### src/rtl/ucie_d2d_delay_line.sv
// Shift-register delay line with a run-time tap select.
// Ports: clk, rst_n (async low), lat (1..DEPTH), d in, q = stage[lat-1].
module ucie_d2d_delay_line #(
   parameter int W     = 8,
   parameter int DEPTH = 8,
   parameter int LATW  = $clog2(DEPTH + 1)
)(
   input  logic            clk,
   input  logic            rst_n,
   input  logic [LATW-1:0] lat,
   input  logic [W-1:0]    d,
   output logic [W-1:0]    q
);

   logic [W-1:0] stage [DEPTH];

   always_ff @(posedge clk or negedge rst_n) begin
      if (!rst_n) begin
         for (int i = 0; i < DEPTH; i++) stage[i] <= '0;
      end else begin
         stage[0] <= d;
         for (int i = 1; i < DEPTH; i++) stage[i] <= stage[i-1];
      end
   end

   // Tap mux written as a compare chain so the select width never
   // has to match the array index width.
   always_comb begin
      q = '0;
      for (int i = 0; i < DEPTH; i++) begin
         if (lat == LATW'(i + 1)) q = stage[i];
      end
   end

endmodule

### config.mk
export PLATFORM = asap7
export DESIGN_NAME = ucie_d2d_delay_line
export DESIGN_NICKNAME = d
export VERILOG_FILES = /design/src/rtl/ucie_d2d_delay_line.sv
export SDC_FILE = /design/constraint.sdc
export NUM_CORES = 1
export LEC_CHECK = 0
export BUFFER_PORTS_ARGS = -buffer_cell BUFx2_ASAP7_75t_R
export CELL_PAD_IN_SITES_DETAIL_PLACEMENT = 0
export CELL_PAD_IN_SITES_GLOBAL_PLACEMENT = 1
export CORE_MARGIN = 1
export CORE_UTILIZATION = 53
export CORNER = TC
export DETAILED_ROUTE_END_ITERATION = 10
export PLACE_DENSITY_LB_ADDON = 0.1
export SYNTH_ARGS = -nofsm -noshare
export SYNTH_HDL_FRONTEND = slang
export SYNTH_SLANG_ARGS = --single-unit
### constraint.sdc
# times in ps, capacitances in fF
create_clock -name clk -period 370 [get_ports clk]
set_clock_uncertainty 10 [all_clocks]
set_input_delay 74 -clock clk [delete_from_list [all_inputs] [get_ports clk]]
set_output_delay 74 -clock clk [all_outputs]
set_load 1 [all_outputs]
==> metrics.yaml, run 1 <==
outcome: "finished, final reports clean"
io_pins: 22
largest_register_ffs: 64
grt_use_total: 0.07369
synth_area_leaders: "DFFASRHQNx1 (64%), INVx1 (6.8%), NOR2x1 (3.9%)"
relSlewSlack: 0.3790
syn-instance-count: 227
yosys-top-cells-count: "DFFASRHQNx1 (64), INVx1 (59), NOR2x1 (17)"
period_minus_slack_ps: 357.3
cp_max_fo: 2
top_register: "stage"
cp-end-kind: "output pin"
synth_top_flop_cell: "DFFASRHQNx1"
rsz0062_at_grt: "false"
power_density_mw_per_mm2: 8265
nets: 343
cts_max_level: 3
wire_per_inst_um: 1.549
core_um2: 70.51
final_util: 0.6524
ys_types: 30
die_h_um: 10.49
critPathMaxStageDelay_ps: 66
avgSynthCellArea_um2: 0.1683
setup_viol: 0
finalCritPeriodShare: 0.9656
vias: 2281
vdd_ir_drop_max_mv: 2.056
initialDrtViolationCount: 97
grt_pass1_vias: 2155
drc: 0
crit_top_cell: "OR3x1"
ys_seq_area_frac: 0.6351
ys_ff_latch: 64
dieArea_um2: 110.0
synth.top_cell.area_share: 0.6351
syn2layout_area_growth_pct: 20.42
max_cap_viol_count: 0
insertion_delay_ps: 62
dp_slack_ps: 20.47
worstPathCellList: "OR3x1 > OA21x2 > OR3x1 > OA211x2 > OAI21x1 > BUFx2"
die_x_um: 10.49
ant_nets: 0
cts_root_buf: "BUFx2"
dp_hpwl_um: 434.7
worst_ep_required_time_ps: 286
yosysMostFrequentCell: "DFFASRHQNx1"
drive_gt1_frac: 0.2372
num_rows: 31
fin_tns_setup_ps: 0
grt_overflow: 0
num_antenna_cells: 0
grt_pass1_wl_um: 1014
holdWs_ps: 14.14
clk_path_buf_depth: 2
vias_per_cell: 5.775
cp_slowest_cell: "DFFASRHQNx1"
wirelength_um: 612
critPathLaunchType: "flip-flop"
route.m3.wl_um: 323
layout_setup_ws_ps: 12.71
syn_area_um2: 38.20
cts-resized-gates: 0
p_total_uw: 380.2
min_path_type: "in -> reg"
start_util: 0.5418
clock.fmax_mhz: 2799
clock_sinks: 64
maxUsedRoutingLayer: "M5"
cts_buffers: 9
synthArstFlopShare: 1.000
worst_pin_slew_ps: 198.7
gp_congestion: 0.5398
wl_m2_um: 229
finalMaxSlewViolations: 0
cts_tree: "done"
crit_type: "reg -> out"
grt_start_max_net_pins: 65
synth_warnings: 1
holdBufCountCts: 8
drtPass1Iterations: 4
wl_m4_um: 41
cp.arrival_ps: 273
power_leakage_uw: 0.02660
clkTransAtPathRegs_ps: 31
numPortBuffers: 21
postCtsSetupRepairBufs: 0
finalHoldViolCount: 0
synth_top_area_cell: "DFFASRHQNx1"
top_regs: "stage: 64 flops"
-- report_power, final --
group	internal (µW)	switching, µW
Sequential	170	6.01
Combinational	19.8	27.9
Clock	87.2	69.3
Total	277	103
-- area by class of cell --
| class | count | area [µm²] |
|---|---|---|
| tie | 64 | 2.799 |
| tap | 62 | 1.808 |
| fill | 394 | 24.51 |
| clock buffer | 15 | 1.823 |
| sequential | 64 | 24.26 |
| inverter | 61 | 2.799 |
| timing repair buffer | 37 | 2.931 |
| multi-input combinational | 92 | 9.579 |
-- metrics by stage --
stage                     instances  cell area [µm²]
after floorplan                 290            40.96
after global placement          372            43.59
after detailed placement        372            43.59
after CTS                       395            46.00
after global routing            395            46.00
final                           395            46.00
-- logic make-up after synthesis --
| family | Yosys count | share of synthesized area |
|---|---|---|
| buf+inv | 70 | 0.1130 |
| other cells | 1 | 0.001145 |
| simple gates | 45 | 0.1061 |
| flops | 64 | 0.6351 |
| compound gates | 47 | 0.1447 |
-- worst paths after layout --
| kind | from | end | slack [ps] | cells past startpoint |
|---|---|---|---|---|
| max in group asynchronous | rst_n | stage[50]$_DFF_PN0_ | 255 | 2 |
| setup reg to reg | stage[52]$_DFF_PN0_ | stage[44]$_DFF_PN0_ | 256 | 1 |
| min in group asynchronous | rst_n | stage[43]$_DFF_PN0_ | 43 | 2 |
| hold reg to reg | stage[13]$_DFF_PN0_ | stage[5]$_DFF_PN0_ | 35 | 1 |
| setup / recovery | stage[57]$_DFF_PN0_ | q[1] | 13 | 6 |
| hold / removal | d[6] | stage[62]$_DFF_PN0_ | 14 | 2 |
-- cell usage in the layout (no fill, tap or decap), types with 3 or more instances in the layout --
cell	n
OA21x2	3
DFFASRHQNx1	64
OR3x1	13
BUFx10	4
NAND2x1	7
INVx1	59
BUFx3	6
OAI21x1	5
OA211x2	3
BUFx2	38
AO21x1	16
AO21x2	3
OAI22x1	4
NOR2x1	17
TIEHIx1	64
OA22x2	3
AO222x2	4
-- metal layers --
| layer | vias up | track usage |
|---|---|---|
| M1 | 854 | - |
| M2 | 1307 | 0.1624 |
| M3 | 96 | 0.1475 |
| M4 | 24 | 0.02388 |
| M5 | 0 | 0.02983 |
| M6 | 0 | 0 |
| M7 | - | 0 |
-- critical path, delay by kind of cell (launching register included) --
| kind | cells | cell delay [ps] |
|---|---|---|
| DFF | 1 | 66 |
| and+or+nand+nor | 2 | 59 |
| buffers and inverters | 1 | 22 |
| AOI/OAI and AO/OA | 3 | 64 |
Power figures use the tool's default switching activity.
==> inputs of run 2 (changes only) <==
Settings changed: BUFFER_PORTS_ARGS -buffer_cell BUFx2_ASAP7_75t_R to default, CAP_MARGIN from default to 40, CORE_UTILIZATION 53 to 55, DONT_BUFFER_PORTS from default to 1.
==> run 2 against run 1 <==
Effect of this change: cell area is 4.4% lower; critical endpoint unchanged; highest routed layer unchanged; clock power is 22% lower; register-to-register slack hardly changed; largest power group unchanged; flip-flop and latch count stayed put.
==> metrics.yaml, run 2 (synthesized netlist as in run 1, its figures left out) <==
outcome: "finished, final reports clean"
clk_path_buf_depth: 2
top_register: "stage"
dp_hpwl_um: 406.7
multi_input_area_um2: 9.579
num_antenna_cells: 0
r2r_end: "stage[47]$_DFF_PN0_"
rr_startpoint: "stage[55]$_DFF_PN0_"
cp.arrival_ps: 257
finalCritPeriodShare: 0.9227
die_x_um: 10.33
initialDrtViolationCount: 45
fillCellCount: 363
wirelength_um: 605
max_cap_viol_count: 0
min_path_cells: 2
crit_type: "reg -> out"
vias: 2207
fin_tns_setup_ps: 0
r2r_slack_ps: 255
cts_tree: "done"
reg2reg_depth: 1
hp-start: "d[1]"
clock.fmax_mhz: 2929
grt_pass1_vias: 2068
dieArea_um2: 106.8
clkTransAtPathRegs_ps: 36
cts_max_level: 3
start_util: 0.5708
area.sequential_um2: 24.26
insertion_delay_ps: 64
holdBufCountCts: 17
cp-startpoint: "stage[57]$_DFF_PN0_"
period_minus_slack_ps: 341.4
cts_buffers: 9
final_util: 0.6569
cts_root_buf: "BUFx2"
clock_sinks: 64
grt_start_max_net_pins: 65
cp-end-kind: "output pin"
power_leakage_uw: 0.02396
gp_congestion: 0.5367
drc: 0
io_pins: 22
worst_ep_required_time_ps: 286
worst_pin_slew_ps: 91.50
largest_register_ffs: 64
wire_per_inst_um: 1.613
p_total_uw: 334.7
num_rows: 30
finalHoldViolCount: 0
vdd_ir_drop_max_mv: 2.383
power_density_mw_per_mm2: 7615
grt_pass1_wl_um: 999
top_regs: "stage: 64 flops"
grt_overflow: 0
numPortBuffers: 0
drive_gt1_frac: 0.1937
rsz0062_at_grt: "false"
nets: 324
drtPass1Iterations: 2
relSlewSlack: 0.7141
core_um2: 66.92
die_h_um: 10.33
finalMaxSlewViolations: 0
hold_end: "stage[57]$_DFF_PN0_"
min_path_type: "in -> reg"
postCtsSetupRepairBufs: 0
ant_nets: 0
final_cell_mix: "DFFASRHQNx1 (64), TIEHIx1 (64), INVx1 (59)"
vias_per_cell: 5.885
grt_use_total: 0.07508
cp_max_fo: 2
critPathLaunchType: "flip-flop"
syn2layout_area_growth_pct: 15.08
setup_viol: 0
[run 2: cell count changes in the layout (fill, tap and decap cells not counted)]
cell and delta:
BUFx3 -6, INVx5 +1, INVx6 +1, BUFx10 -4
INVx4 +1, INVx3 +3, BUFx6f -2, BUFx2 -12
[run 2: layout make-up]
| type | instances | share of cell area |
|---|---|---|
| clock buffer | 10 | 0.01891 |
| sequential | 64 | 0.5519 |
| timing repair buffer | 18 | 0.03217 |
| multi-input combinational | 92 | 0.2179 |
| clock inverter | 6 | 0.01194 |
| tie | 64 | 0.06368 |
| inverter | 61 | 0.06368 |
| tap | 60 | 0.03980 |
[run 2: worst max-delay path by stage]
stage	to	depth (start not counted)
floorplan	q[3]	5
global placement	q[6]	5
detailed placement	q[6]	4
CTS	q[1]	5
global route	q[1]	5
finish	q[1]	5
[run 2: through the flow]
step                      worst slack, ps  std cells  instance area, µm²  hold WS (ps)
after floorplan                     73.92        290               40.96         38.08
after global placement              85.87        341               41.19         38.53
after detailed placement            85.16        341               41.19         38.92
after CTS                           26.39        374               43.89         3.242
after global routing                18.59        375               43.96         5.400
final                               28.60        375               43.96         10.72
[run 2: where the power goes]
part           internal (µW)  switching, µW
Sequential               170           6.03
Combinational           16.0           22.1
Clock                   41.6           79.6
Total                    227            108
[run 2: routing by layer]
| metal | vias to the layer above | wire length [µm] | track usage |
|---|---|---|---|
| M1 | 817 | - | - |
| M2 | 1267 | 228 | 0.1667 |
| M3 | 103 | 301 | 0.1429 |
| M4 | 20 | 56 | 0.03855 |
| M5 | 0 | 17 | 0.02259 |
| M6 | 0 | 0 | 0 |
| M7 | - | 0 | 0 |
[run 2: critical path, cell delays in order, from the launching register on]
cell and delay, ps:
DFFASRHQNx1 67, OR3x1 32, OA21x2 18, OR3x1 28, OA211x2 37, OAI21x1 11
==> inputs of run 3 (changes only) <==
Clock period 370 ps to 400 ps, I/O delays scaled along.
==> run 3 against run 2 <==
Effect of this change: hold slack got worse by 3.1 ps; sequential power decreased by 8%; global-route usage shrank 0.069 points; cell count is 0.27% lower; critical path depth stayed put; critical endpoint unchanged.
==> metrics.yaml, run 3 (synthesized netlist as in run 1, its figures left out) <==
outcome: "finished, final reports clean"
start_util: 0.5708
syn2layout_area_growth_pct: 15.27
dp_slack_ps: 104.0
num_antenna_cells: 0
wire_per_inst_um: 1.596
worst_pin_slew_ps: 92.56
dpl.cell_count: 341
die_h_um: 10.33
core_um2: 66.92
io_pins: 22
numPortBuffers: 0
fin_area_um2: 44.03
cts_tree: "done"
largest_register_ffs: 64
critPathLaunchType: "flip-flop"
setup_viol: 0
drtPass1Iterations: 3
relSlewSlack: 0.7107
dp_hpwl_um: 402.8
cp-startpoint: "stage[57]$_DFF_PN0_"
grt_start_max_net_pins: 65
placedInstanceArea_um2: 41.19
dieArea_um2: 106.8
final_cell_mix: "DFFASRHQNx1 (64), TIEHIx1 (64), INVx1 (59)"
rsz0062_at_grt: "false"
cts_buffers: 9
grt_pass1_wl_um: 991
critPathMaxStageDelay_ps: 68
finalMaxSlewViolations: 0
grt_overflow: 0
period_minus_slack_ps: 347.8
wirelength_um: 597
vias_per_cell: 5.947
grt_use_m3: 0.1365
r2r_end: "stage[29]$_DFF_PN0_"
clock_sinks: 64
clk_path_buf_depth: 2
top_regs: "stage: 64 flops"
cts_root_buf: "BUFx2"
busiest_layer: "M2"
rr_startpoint: "stage[37]$_DFF_PN0_"
grt_use_total: 0.07438
gp_congestion: 0.5351
use_m4: 0.03630
p_total_uw: 317.5
nets: 323
crit_top_cell: "OR3x1"
ant_nets: 0
drive_gt1_frac: 0.1911
layout_setup_ws_ps: 52.19
grt_pass1_vias: 2034
cts_max_level: 3
cp_slowest_cell: "DFFASRHQNx1"
num_rows: 30
power_density_mw_per_mm2: 7212
vdd_ir_drop_max_mv: 1.903
die_x_um: 10.33
top_register: "stage"
fin_tns_setup_ps: 0
worst_ep_required_time_ps: 310
initialDrtViolationCount: 58
cp-end-kind: "output pin"
cp_max_fo: 2
insertion_delay_ps: 64
reg2reg_depth: 1
postCtsSetupRepairBufs: 0
finalCritPeriodShare: 0.8695
r2r_slack_ps: 284
drc: 0
min_path_type: "in -> async"
vias: 2224
cp.arrival_ps: 258
fin_cells: 374
m2_usage: 0.1677
max_cap_viol_count: 0
crit_type: "reg -> out"
clock.fmax_mhz: 2875
finalHoldViolCount: 0
power_leakage_uw: 0.02415
worstPathCellList: "OR3x1 > OA21x2 > OR3x1 > OA211x2 > OAI21x1"
clkTransAtPathRegs_ps: 36
holdBufCountCts: 17
## run 3: cell count changes in the layout (fill, tap and decap cells not counted)
cell and delta:
BUFx10 +1, INVx4 +1, BUFx2 -1, INVx3 -2
## run 3: power by group
part           internal, µW  total, µW  switching [µW]
registers               157        162            5.63
clock network          47.9        120            72.1
logic                  14.6       35.0            20.4
total                   219        318            98.1
## run 3: layer usage
layer  share of wire  routed length [µm]  vias to the layer above
M7                 0                   0                        -
M6                 0                   0                        0
M5             0.034                  20                        0
M4             0.075                  45                       24
M3              0.50                 297                      102
M2              0.39                 233                     1283
M1                 -                   -                      815
## run 3: how the worst max path moves through the flow
| stage | end | slack [ps] | depth (start not counted) |
|---|---|---|---|
| global placement | q[6] | 103 | 4 |
| finish | q[1] | 52 | 5 |
| detailed placement | q[2] | 104 | 5 |
| CTS | q[1] | 51 | 5 |
| global route | q[1] | 38 | 5 |
| floorplan | q[3] | 92 | 5 |
## run 3: final cells by class
| type | instances | area (µm²) |
|---|---|---|
| flip-flops and latches | 64 | 24.26 |
| fillers | 368 | 22.89 |
| multi-input cells | 92 | 9.579 |
| inverters | 61 | 2.799 |
| tie cells | 64 | 2.799 |
| well taps | 60 | 1.750 |
| repair buffers | 17 | 1.341 |
| clock buffers | 11 | 1.035 |
| clock inverters | 5 | 0.4666 |
## run 3: critical path: cells and delay by family (launching register included)
kind            cells  cell delay, ps
compound gates      3              66
flops               1              68
simple gates        2              60
## run 3: stage by stage
step / hold slack, ps / utilization
global route: 1.588 / 0.6580
floorplan: 38.08 / -
CTS: 8.375 / 0.6580
global placement: 38.46 / 0.6155
detailed placement: 38.93 / 0.6155
finish: 7.664 / 0.6580
